### config.mk
export PLATFORM = asap7
export DESIGN_NAME = arm_run_controller
export DESIGN_NICKNAME = d
export VERILOG_FILES = /design/src/rtl/arm_run_pkg.sv /design/src/rtl/arm_pc_trace_buf.sv /design/src/rtl/arm_run_controller.sv
export SDC_FILE = /design/constraint.sdc
export NUM_CORES = 1
export LEC_CHECK = 0
export CORE_ASPECT_RATIO = 1.1
export CORE_MARGIN = 1.5
export CORE_UTILIZATION = 55
export CORNER = BC
export DETAILED_ROUTE_END_ITERATION = 7
export DONT_BUFFER_PORTS = 1
export GPL_ROUTABILITY_DRIVEN = 0
export PLACE_DENSITY = 0.73
export RECOVER_POWER = 50
export SLEW_MARGIN = 20
export SYNTH_ARGS = -nofsm -noshare
export SYNTH_HDL_FRONTEND = slang
export SYNTH_SLANG_ARGS = --single-unit
### constraint.sdc
# times in ps, capacitances in fF
create_clock -name CLOCK -period 709 [get_ports CLOCK]
set_clock_uncertainty 5 [all_clocks]
set_input_delay 141.8 -clock CLOCK [delete_from_list [all_inputs] [get_ports CLOCK]]
set_output_delay 141.8 -clock CLOCK [all_outputs]
set_load 10 [all_outputs]
### src/rtl/arm_run_pkg.sv
// Shared types and constants for the ARM run controller and its PC trace buffer.
package arm_run_pkg;

    typedef enum logic [2:0] {
        StIdle,
        StRstHold,
        StRun,
        StDrain,
        StDone,
        StTimeout
    } run_state_t;

    // HLT #0
    localparam logic [31:0] HALT_WORD_DEFAULT = 32'hD440_0000;

    // Index width for a table of the given depth; never narrower than one bit.
    function automatic int unsigned clog2(input int unsigned value);
        int unsigned w;
        w = 0;
        while ((32'd1 << w) < value) begin
            w++;
        end
        return (w == 0) ? 1 : w;
    endfunction

endpackage

### src/rtl/arm_pc_trace_buf.sv
// Circular buffer of recent core PCs; consecutive duplicate PCs are stored only once.
module arm_pc_trace_buf
    import arm_run_pkg::*;
#(
    parameter int unsigned ADDR_W = 64,
    parameter int unsigned DEPTH  = 8,
    localparam int unsigned IdxW  = clog2(DEPTH)
) (
    input  logic              clk_i,
    input  logic              rst_ni,
    input  logic              clr_i,
    input  logic              wr_i,
    input  logic [ADDR_W-1:0] pc_i,
    input  logic [IdxW-1:0]   rd_idx_i,
    output logic [ADDR_W-1:0] rd_pc_o,
    output logic              rd_valid_o
);

    logic [ADDR_W-1:0] mem_q [DEPTH];
    logic [IdxW-1:0]   wr_ptr_q, wr_ptr_d;
    logic [IdxW:0]     count_q, count_d;
    logic [IdxW-1:0]   newest_ptr;
    logic [IdxW-1:0]   rd_ptr;
    logic              wr_en;

    assign newest_ptr = wr_ptr_q - IdxW'(1);
    assign rd_ptr     = newest_ptr - rd_idx_i;
    assign wr_en      = wr_i && !clr_i && ((count_q == '0) || (mem_q[newest_ptr] != pc_i));
    assign rd_pc_o    = mem_q[rd_ptr];
    assign rd_valid_o = ({1'b0, rd_idx_i} < count_q);

    always_comb begin
        wr_ptr_d = wr_ptr_q;
        count_d  = count_q;
        if (clr_i) begin
            wr_ptr_d = '0;
            count_d  = '0;
        end else if (wr_en) begin
            wr_ptr_d = wr_ptr_q + IdxW'(1);
            if (count_q != (IdxW + 1)'(DEPTH)) begin
                count_d = count_q + (IdxW + 1)'(1);
            end
        end
    end

    always_ff @(posedge clk_i or negedge rst_ni) begin
        if (!rst_ni) begin
            wr_ptr_q <= '0;
            count_q  <= '0;
        end else begin
            wr_ptr_q <= wr_ptr_d;
            count_q  <= count_d;
        end
    end

    // Entries beyond count_q are never reported valid, so the storage needs no reset.
    always_ff @(posedge clk_i) begin
        if (wr_en) begin
            mem_q[wr_ptr_q] <= pc_i;
        end
    end

endmodule

### src/rtl/arm_run_controller.sv
// Run controller for the pipelined ARM core: reset sequencing, halt detection, drain, timeout.
// Optional PC trace buffer enabled by defining RUN_TRACE_EN.
module arm_run_controller
    import arm_run_pkg::*;
#(
    parameter int unsigned         ADDR_W       = 64,
    parameter int unsigned         INSTR_W      = 32,
    parameter int unsigned         CNT_W        = 32,
    parameter int unsigned         RESET_CYCLES = 2,
    parameter int unsigned         MAX_CYCLES   = 22,
    parameter int unsigned         PIPE_DEPTH   = 5,
    parameter logic [INSTR_W-1:0]  HALT_WORD    = INSTR_W'(HALT_WORD_DEFAULT),
    parameter int unsigned         TRACE_DEPTH  = 8,
    localparam int unsigned        IdxW         = clog2(TRACE_DEPTH)
) (
    input  logic               CLOCK,
    input  logic               RESET,
    input  logic               start_i,
    input  logic [ADDR_W-1:0]  pc_i,
    input  logic [INSTR_W-1:0] instr_i,
    output logic               cpu_reset_o,
    output logic               running_o,
    output logic               done_o,
    output logic               timeout_o,
    output logic [CNT_W-1:0]   cycle_count_o,
    output logic [ADDR_W-1:0]  halt_pc_o,
    input  logic [IdxW-1:0]    trace_idx_i,
    output logic [ADDR_W-1:0]  trace_pc_o,
    output logic               trace_valid_o
);

    localparam int unsigned PhMax = (RESET_CYCLES > PIPE_DEPTH) ? RESET_CYCLES : PIPE_DEPTH;
    localparam int unsigned PhW   = clog2(PhMax);
    localparam logic [PhW-1:0]   RstLast   = PhW'(RESET_CYCLES - 1);
    localparam logic [PhW-1:0]   DrainLast = PhW'(PIPE_DEPTH - 1);
    localparam logic [CNT_W-1:0] MaxLast   = CNT_W'(MAX_CYCLES - 1);

    run_state_t        state_q, state_d;
    logic [PhW-1:0]    phase_q, phase_d;
    logic [CNT_W-1:0]  count_q, count_d;
    logic [ADDR_W-1:0] halt_pc_q, halt_pc_d;
    logic              cpu_reset_q, cpu_reset_d;
    logic              running_q, running_d;
    logic              done_q, done_d;
    logic              timeout_q, timeout_d;
    logic              trace_clr;
    logic              trace_wr;
    logic [CNT_W-1:0]  count_inc;

    assign count_inc = (count_q == '1) ? count_q : count_q + CNT_W'(1);

    always_comb begin
        state_d   = state_q;
        phase_d   = phase_q;
        count_d   = count_q;
        halt_pc_d = halt_pc_q;
        trace_clr = 1'b0;
        trace_wr  = 1'b0;
        case (state_q)
            StIdle, StDone, StTimeout: begin
                if (start_i) begin
                    state_d   = StRstHold;
                    phase_d   = '0;
                    count_d   = '0;
                    halt_pc_d = '0;
                    trace_clr = 1'b1;
                end
            end
            StRstHold: begin
                if (phase_q == RstLast) begin
                    state_d = StRun;
                    phase_d = '0;
                end else begin
                    phase_d = phase_q + PhW'(1);
                end
            end
            StRun: begin
                count_d  = count_inc;
                trace_wr = 1'b1;
                // Halt takes priority over budget expiry on the same cycle.
                if (instr_i == HALT_WORD) begin
                    halt_pc_d = pc_i;
                    state_d   = StDrain;
                    phase_d   = '0;
                end else if ((MAX_CYCLES != 0) && (count_q == MaxLast)) begin
                    state_d = StTimeout;
                end
            end
            StDrain: begin
                count_d  = count_inc;
                trace_wr = 1'b1;
                if (phase_q == DrainLast) begin
                    state_d = StDone;
                end else begin
                    phase_d = phase_q + PhW'(1);
                end
            end
            default: state_d = StIdle;
        endcase

        running_d   = (state_d == StRun) || (state_d == StDrain);
        cpu_reset_d = !running_d;
        done_d      = (state_d == StDone);
        timeout_d   = (state_d == StTimeout);
    end

    always_ff @(posedge CLOCK or negedge RESET) begin
        if (!RESET) begin
            state_q     <= StIdle;
            phase_q     <= '0;
            count_q     <= '0;
            halt_pc_q   <= '0;
            cpu_reset_q <= 1'b1;
            running_q   <= 1'b0;
            done_q      <= 1'b0;
            timeout_q   <= 1'b0;
        end else begin
            state_q     <= state_d;
            phase_q     <= phase_d;
            count_q     <= count_d;
            halt_pc_q   <= halt_pc_d;
            cpu_reset_q <= cpu_reset_d;
            running_q   <= running_d;
            done_q      <= done_d;
            timeout_q   <= timeout_d;
        end
    end

    assign cpu_reset_o   = cpu_reset_q;
    assign running_o     = running_q;
    assign done_o        = done_q;
    assign timeout_o     = timeout_q;
    assign cycle_count_o = count_q;
    assign halt_pc_o     = halt_pc_q;

`ifdef RUN_TRACE_EN
    arm_pc_trace_buf #(
        .ADDR_W (ADDR_W),
        .DEPTH  (TRACE_DEPTH)
    ) u_trace (
        .clk_i      (CLOCK),
        .rst_ni     (RESET),
        .clr_i      (trace_clr),
        .wr_i       (trace_wr),
        .pc_i       (pc_i),
        .rd_idx_i   (trace_idx_i),
        .rd_pc_o    (trace_pc_o),
        .rd_valid_o (trace_valid_o)
    );
`else
    logic unused_trace;
    assign unused_trace  = ^{trace_idx_i, trace_clr, trace_wr};
    assign trace_pc_o    = '0;
    assign trace_valid_o = 1'b0;
`endif

endmodule

==> reports/qor.yml, run 1 <==
ctsResizeCount: 0
required_ps: 741
worstHoldPathType: "register to register"
viasPerCell: 7.41
netlist_instances: 643
rsz0062_at_grt: "false"
nets: 830
rows: 47
leakage_uw: 0.0375
layout-drive-gt1-share_pct: 8.73
tightest_slew_ps: 229
slew_viol_final: 0
wire_per_inst_um: 2.43
fin_crit_ps: 372
drv_cap: 0
holdBufCountCts: 0
fin_area_sq_um: 88.4
synth_top_flop_cell: "DFFASRHQNx1"
core_area_sq_um: 149
drt-m2-wl_um: 572
hold_path_depth: 1
cts_buffers: 9
power_density_mw_per_mm2: 12200
synth_most_common_cell: "INVx1"
yosys.area_share.adder_pct: 0
yosysTopAreaCell: "DFFASRHQNx1"
synthTopCellsByCount: "INVx1 (110), DFFASRHQNx1 (105), BUFx2 (90), AO21x1 (87), AND3x1 (77)"
final-hold-violation-count: 0
grt_pass1_vias: 5466
synth_area_leaders: "DFFASRHQNx1 (48%), AO21x1 (9.1%), AND3x1 (8.1%)"
synthXorXnorAreaFrac_pct: 0
timing.final.crit_share_pct: 52.5
fmax_mhz: 2690
die_area_sq_um: 235
cts-root-buf: "BUFx4"
firstDrtPassIters: 4
area_delta_synth_final_pct: 5.66
endpoint_kind: "register"
fp.dieW_um: 14.8
syn_area_per_cell_sq_um: 0.130
pin_count: 267
vias: 6126
htree_levels: 3
regArea_sq_um: 39.8
clk_latency_ps: 51
synthArstFlopShare_pct: 100
ys_seq_elements: 105
start_util_pct: 56.3
drt_iter0_drc: 241
r2r_cells: 6
slew_headroom_pct: 28.3
cp_max_fo: 23
synth_top_area_share_pct: 47.6
route.m4.wl_um: 342
drt_wl_total_um: 2010
diodes: 0
overflow: 0
cts.path.max_buffers: 2
netlist_area_sq_um: 83.7
grt_pass1_wl_um: 2910
tns_ps: 0
port_buffers: 0
wl_m3_um: 897
peakVddDrop_v: 0.00377
yosys_warnings: 1
grt_util_all_layers_pct: 9.76
post_cts.repair.setup_buffers: 0
status: "complete, no violations"
crit_type: "register to register"
place_area_sq_um: 86.7
critPathLaunchType: "register"
clock-sinks: 105
synth_comb_area_leader: "simple AND/OR/NAND/NOR gates"
synthSimpleGateAreaFrac_pct: 20.2
setup_viol: 0
die_y_um: 15.9
drtAntennaViolNets: 0
dp_hpwl_um: 1510
grt_max_degree: 106
drc: 0
synth_compound_area_share_pct: 17.7
multi_input_area_sq_um: 31.7
synthDistinctLibCells: 32
yosysSeqAreaShare_pct: 47.6
fillCellCount: 765
cp_data_arrival_time_ps: 405
path_clk_slew_ps: 24
cts_tree: "done"
[cell usage in the layout, fill, tap and decap left out, types with 3 or more instances in the layout]
cell,instances
NOR2x1,14
AND4x1,12
INVx5,4
BUFx4,9
AOI21x1,4
AND3x1,77
INVx1,110
OA21x2,16
OAI22x1,3
AO32x1,7
OAI21x1,10
OR3x1,18
NAND2x1,12
TIEHIx1,105
OR2x2,6
DFFASRHQNx1,105
AND5x1,4
AND2x2,15
OR4x1,19
OA211x2,5
TIELOx1,65
AO21x1,87
AOI22x1,7
AO221x1,5
OR5x1,4
[power by group]
part / switching (uW) / internal (uW) / leakage, uW
sequential: 35.0 / 279 / 0.0108
clock: 80.1 / 46.6 / 0.00135
combinational: 506 / 134 / 0.0253
[per-layer routing]
metal,GRT usage [%],vias to the layer above,part of all wire [%]
M2,19.7,3210,28
M3,18.7,624,45
M4,5.33,198,17
M6,0,0,0
M5,4.65,0,9.8
M7,0,-,0
M1,-,2094,-
[critical path: stages, from the launching register on]
cell	delay [ps]
DFFASRHQNx1	58
OR4x2	45
OR5x1	48
OR4x1	50
OAI21x1	77
AND2x2	39
AO221x1	26
[cell families after synthesis]
| logic type | count (synthesis) |
|---|---|
| other | 2 |
| and+or+nand+nor | 184 |
| DFF | 105 |
| buffers and inverters | 206 |
| AOI/OAI and AO/OA | 146 |
[state kept, by name, indices dropped and copies added, names as in the netlist]
signal / cells
done_o: 1
halt_pc_o: 64
phase_q: 3
cycle_count_o: 32
state_q: 3
timeout_o: 1
cpu_reset_o: 1
[final timing paths]
kind	from	endpoint	slack, ps
worst max-delay path	cycle_count_o[1]$_DFFE_PN0P_	cycle_count_o[4]$_DFFE_PN0P_	337
worst min-delay path	cycle_count_o[30]$_DFFE_PN0P_	cycle_count_o[30]$_DFFE_PN0P_	41
worst max register to register	cycle_count_o[1]$_DFFE_PN0P_	cycle_count_o[4]$_DFFE_PN0P_	337
worst min register to register	cycle_count_o[30]$_DFFE_PN0P_	cycle_count_o[30]$_DFFE_PN0P_	41
max in group asynchronous	RESET	cpu_reset_o$_DFF_PN1_	541
min in group asynchronous	RESET	halt_pc_o[13]$_DFFE_PN0P_	67
[metrics by stage]
step	utilization, %	worst slack, ps	instances	total power [uW]	hold slack (ps)
finish	59.5	337	827	1080	40.5
global route	59.5	330	827	1110	41.5
CTS	59.5	344	827	1080	40.2
detailed placement	58.3	330	811	956	39.1
global placement	58.3	332	811	949	39.1
floorplan	-	375	811	942	36.1
[area by class of cell]
cell class,instances,area share [%]
tap,94,3.10
timing repair buffer,2,0.181
multi-input combinational,330,35.9
clock buffer,10,1.30
sequential,105,45.0
clock inverter,6,0.643
tie,170,8.41
inverter,110,5.44
(Power assumes the default switching activity.)
==> run 2, diff against run 1 <==
- ABC_AREA: not set -> 1
- clock period: 709 -> 349 ps (I/O delays scaled with it)
==> reports/qor.yml, run 2 <==
layout-drive-gt1-share_pct: 6.35
drt-m2-wl_um: 676
grt_pass1_vias: 6670
drtAntennaViolNets: 0
cp_max_fo: 65
synth_area_leaders: "DFFASRHQNx1 (37%), OAI21x1 (18%), NAND2x1 (14%)"
slew_viol_final: 0
dp_hpwl_um: 1750
grt_util_all_layers_pct: 9.23
clk_latency_ps: 52
largest_reg_flops: 64
grt_pass1_wl_um: 3460
yosysSeqAreaShare_pct: 36.6
wl_m3_um: 1080
power.switching_uw: 1650
wire_per_inst_um: 2.06
tightest_slew_ps: 221
final-hold-violation-count: 0
peakVddDrop_v: 0.00809
diodes: 0
die_area_sq_um: 291
fmax_mhz: 3070
pin_count: 267
fin_crit_ps: 326
syn_area_per_cell_sq_um: 0.122
setup_viol: 0
netlist_instances: 892
grt_max_degree: 71
crit_type: "register to register"
synth_most_common_cell: "NAND2x1"
synthTopCellsByCount: "NAND2x1 (173), OAI21x1 (167), INVx1 (135), NOR2x1 (107), BUFx2 (106)"
pwr-share-comb_pct: 64.9
synth_top_flop_cell: "DFFASRHQNx1"
cts_buffers: 9
final_common_cell: "NAND2x1"
pwr-share-clk_pct: 10.1
synthArstFlopShare_pct: 100
drt_iter0_drc: 141
clock-sinks: 105
overflow: 0
cts_tree: "done"
fin_area_sq_um: 114
area_delta_synth_final_pct: 5.38
drv_cap: 0
endpoint_kind: "register"
htree_levels: 3
rows: 54
required_ps: 382
path_clk_slew_ps: 26
vias: 7066
ys_seq_elements: 105
yosys_warnings: 1
power_density_mw_per_mm2: 23100
cp_data_arrival_time_ps: 359
cts.path.max_buffers: 2
switching_share_pct: 62.6
drc: 0
leakage_uw: 0.0513
port_buffers: 0
synthDistinctLibCells: 25
yosysTopAreaCell: "DFFASRHQNx1"
post_cts.repair.setup_buffers: 0
start_util_pct: 55.9
timing.final.crit_share_pct: 93.3
netlist_area_sq_um: 109
core_area_sq_um: 194
die_y_um: 17.7
seqPwrFrac_pct: 25.0
firstDrtPassIters: 4
tns_ps: 0
internal_power_uw: 989
drt_wl_total_um: 2240
cts-root-buf: "BUFx4"
fp.dieW_um: 16.4
place_area_sq_um: 112
route.m4.wl_um: 276
viasPerCell: 6.51
final_cell_mix: "NAND2x1 (172), OAI21x1 (167), INVx1 (134), NOR2x1 (107)"
critPathLaunchType: "register"
power_uw: 2640
status: "complete, no violations"
synth_top_area_share_pct: 36.6
worstHoldPathType: "primary input to register"
rsz0062_at_grt: "false"
nets: 1074
slew_headroom_pct: 30.8
## run 2: changes by cell type in the layout (fill, tap and decap cells not counted), moves of 12 or more
cell     before  now
OR3x1        18    2
OA21x2       16    3
INVx1       110  134
AO21x1       87    8
OR4x1        19    0
AND4x1       12    0
OAI21x1      10  167
NAND2x1      12  172
AND3x1       77   11
NOR2x1       14  107
## run 2: final timing paths
check,startpoint,to,slack (ps),cells after the start
max in group asynchronous,RESET,cycle_count_o[11]$_DFFE_PN0P_,186,3
worst max register to register,state_q[2]$_DFF_PN0_,halt_pc_o[36]$_DFFE_PN0P_,23,9
worst min register to register,cycle_count_o[9]$_DFFE_PN0P_,cycle_count_o[9]$_DFFE_PN0P_,42,1
worst min-delay path,pc_i[29],halt_pc_o[29]$_DFFE_PN0P_,12,2
min in group asynchronous,RESET,halt_pc_o[57]$_DFFE_PN0P_,13,1
worst max-delay path,state_q[2]$_DFF_PN0_,halt_pc_o[36]$_DFFE_PN0P_,23,9
## run 2: layer usage
metal	GRT usage, %	part of all wire, %
M2	18.5	30
M5	4.94	9.1
M3	18.5	48
M6	0	0
M4	3.41	12
M7	0	0
## run 2: cells by family (layout without fill, tap and decap cells)
logic type	count (synthesis)	after routing	synth area share, %
xor+xnor	2	2	0.295
compound gates	198	198	21.1
simple gates	334	334	28.4
flops	105	105	36.6
other cells	2	170	0.0805
buf+inv	251	168	13.4
## run 2: what timing repair did
action,in CTS,in global routing
hold buffers,2,0
resized for setup,0,0
endpoints found under the hold margin,70,0
## run 2: worst max-delay path, stage by stage (launching register included)
cell	delay, ps
DFFASRHQNx1	59
NAND2x1	27
AND2x2	36
INVx1	15
NOR2x1	23
INVx2	22
NAND2x2	16
BUFx6f	27
OAI21x1	18
OAI21x1	9
## run 2: final cells by class
type | instances | area, sq um
clock buffer | 10 | 1.09
clock inverter | 6 | 1.11
fill | 1161 | 80.0
inverter | 137 | 6.04
multi-input combinational | 534 | 54.3
sequential | 105 | 39.8
tap | 108 | 3.15
tie | 170 | 7.44
timing repair buffer | 15 | 1.60
## run 2: power by group through the flow
stage	registers [uW]	logic, uW	clock network, uW
after floorplan	641	1660	0
after global routing	671	1780	283
after global placement	674	1700	0
after detailed placement	675	1700	0
after CTS	663	1720	272
final	661	1710	267
## run 2: per-stage QoR
step           cells  hold slack, ps  worst slack, ps  utilization, %
2_1_floorplan   1060            38.1             77.9               -
3_3_place_gp    1065            40.3             44.7            57.6
3_5_place_dp    1065            40.5             42.3            57.6
4_1_cts         1083            10.1             37.7            58.8
5_1_grt         1085            8.09             18.9            58.9
6_report        1085            12.0             23.2            58.9
==> run 3, diff against run 2 <==
- CELL_PAD_IN_SITES_DETAIL_PLACEMENT: not set -> 0
- CELL_PAD_IN_SITES_GLOBAL_PLACEMENT: not set -> 1
- CORE_UTILIZATION: 55 -> 48
- PLACE_DENSITY: 0.73 -> not set
- PLACE_DENSITY_LB_ADDON: not set -> 0.1
==> reports/qor.yml, run 3 (same netlist as run 2, synthesis figures left out) <==
worstHoldPathType: "primary input to register"
drt-m2-wl_um: 830
core_area_sq_um: 220
critical_path.slowest_cell: "DFFASRHQNx1"
endpoint_kind: "register"
die_area_sq_um: 326
slew_viol_final: 0
pin_count: 267
dp_hpwl_um: 1860
largest_reg_flops: 64
grt_util_all_layers_pct: 8.65
clock-sinks: 105
firstDrtPassIters: 2
cts-root-buf: "BUFx4"
fp.dieW_um: 17.3
crit_type: "register to register"
crit_chain: "NAND2x1 > AND2x2 > INVx1 > NOR2x1 > INVx2 > NAND2x2 > INVx1 > NAND2x2 > BUFx6f > OAI21x1"
timing.hold.ws_ps: 9.38
overflow: 0
diodes: 0
maxUsedRoutingLayer: "M5"
final-hold-violation-count: 0
status: "complete, no violations"
power_density_mw_per_mm2: 23100
rr_endpoint: "halt_pc_o[33]$_DFFE_PN0P_"
drt_wl_total_um: 2380
drv_cap: 0
peakVddDrop_v: 0.00715
slew_headroom_pct: 16.6
port_buffers: 0
path_clk_slew_ps: 29
final_common_cell: "NAND2x1"
start_util_pct: 49.3
htree_levels: 3
grt_pass1_wl_um: 3600
reg2reg_slack_ps: 40
nets: 1074
cp_data_arrival_time_ps: 350
drc: 0
fillCellCount: 1243
tns_ps: 0
place_area_sq_um: 112
hold_path_depth: 2
post-place-ws_ps: 55.1
viasPerCell: 6.58
wire_per_inst_um: 2.18
vias: 7179
cp_max_fo: 32
hold_start: "pc_i[62]"
layout-drive-gt1-share_pct: 6.35
final_cell_mix: "NAND2x1 (172), OAI21x1 (167), INVx1 (134), NOR2x1 (107)"
setup_viol: 0
area_delta_synth_final_pct: 5.52
timing.final.crit_share_pct: 88.5
cts_tree: "done"
grt_pass1_vias: 6660
tightest_slew_ps: 267
max_stage_delay_ps: 59
cts_buffers: 9
fin_area_sq_um: 115
rsz0062_at_grt: "false"
grt_max_degree: 78
rows: 57
fmax_mhz: 3240
power_uw: 2640
route.m4.wl_um: 252
multi_input_area_sq_um: 54.3
required_ps: 390
setup_slack_ps: 40.2
rr_startpoint: "state_q[2]$_DFF_PN0_"
r2r_cells: 10
critPathLaunchType: "register"
wl_m3_um: 1110
die_y_um: 18.8
drt_iter0_drc: 129
clk_latency_ps: 52
cts.path.max_buffers: 2
regArea_sq_um: 39.8
leakage_uw: 0.0511
holdPathEnd: "halt_pc_o[62]$_DFFE_PN0P_"
drtAntennaViolNets: 0
fin_crit_ps: 309
## run 3: cell count changes in the layout (fill, tap and decap cells not counted)
cell | before | now
BUFx3 | 5 | 9
BUFx6f | 6 | 4
CKINVDCx5p33 | 0 | 2
CKINVDCx6p67 | 2 | 0
BUFx2 | 4 | 3
BUFx8 | 1 | 0
CKINVDCx8 | 0 | 1
INVx5 | 4 | 3
## run 3: per-stage QoR
stage	cells	utilization, %
after floorplan	1060	-
after global placement	1073	51.0
after detailed placement	1073	51.0
after CTS	1091	52.1
after global routing	1091	52.0
final	1091	52.0
## run 3: area by class of cell
type	instances	area share [%]
Multi-Input combinational cell	534	47.3
Sequential cell	105	34.7
Tie cell	170	6.49
Inverter	137	5.27
Tap cell	114	2.90
Clock buffer	10	0.865
Clock inverter	6	1.11
Timing Repair Buffer	15	1.32
## run 3: worst max path at each step
stage,startpoint,slack [ps],end,cells past startpoint
2_1_floorplan,state_q[1]$_DFF_PN0_,78,halt_pc_o[0]$_DFFE_PN0P_,9
3_3_place_gp,state_q[2]$_DFF_PN0_,59,halt_pc_o[33]$_DFFE_PN0P_,10
3_5_place_dp,state_q[2]$_DFF_PN0_,55,halt_pc_o[30]$_DFFE_PN0P_,10
4_1_cts,state_q[2]$_DFF_PN0_,52,halt_pc_o[18]$_DFFE_PN0P_,10
5_1_grt,state_q[2]$_DFF_PN0_,33,halt_pc_o[33]$_DFFE_PN0P_,10
6_report,state_q[2]$_DFF_PN0_,40,halt_pc_o[33]$_DFFE_PN0P_,10
## run 3: power breakdown
part	internal [uW]	switching (uW)	leakage, uW
registers	554	108	0.0108
clock network	83.2	176	0.00130
logic	346	1370	0.0389
total	983	1660	0.0511
## run 3: timing repair
item                      CTS  global route
setup buffers               0             0
hold endpoints to repair   77             0
hold buffers                2             0
## run 3: critical path: cells and delay by family, from the launching register on
kind	cells	cell delay [ps]
DFF	1	59
buffers and inverters	4	83
and+or+nand+nor	5	122
AOI/OAI and AO/OA	1	11
## run 3: layer usage
metal / vias to the layer above / GRT usage (%)
M7: - / 0
M3: 456 / 17.2
M4: 172 / 3.92
M6: 0 / 0
M1: 2652 / -
M5: 0 / 3.23
M2: 3899 / 18.0
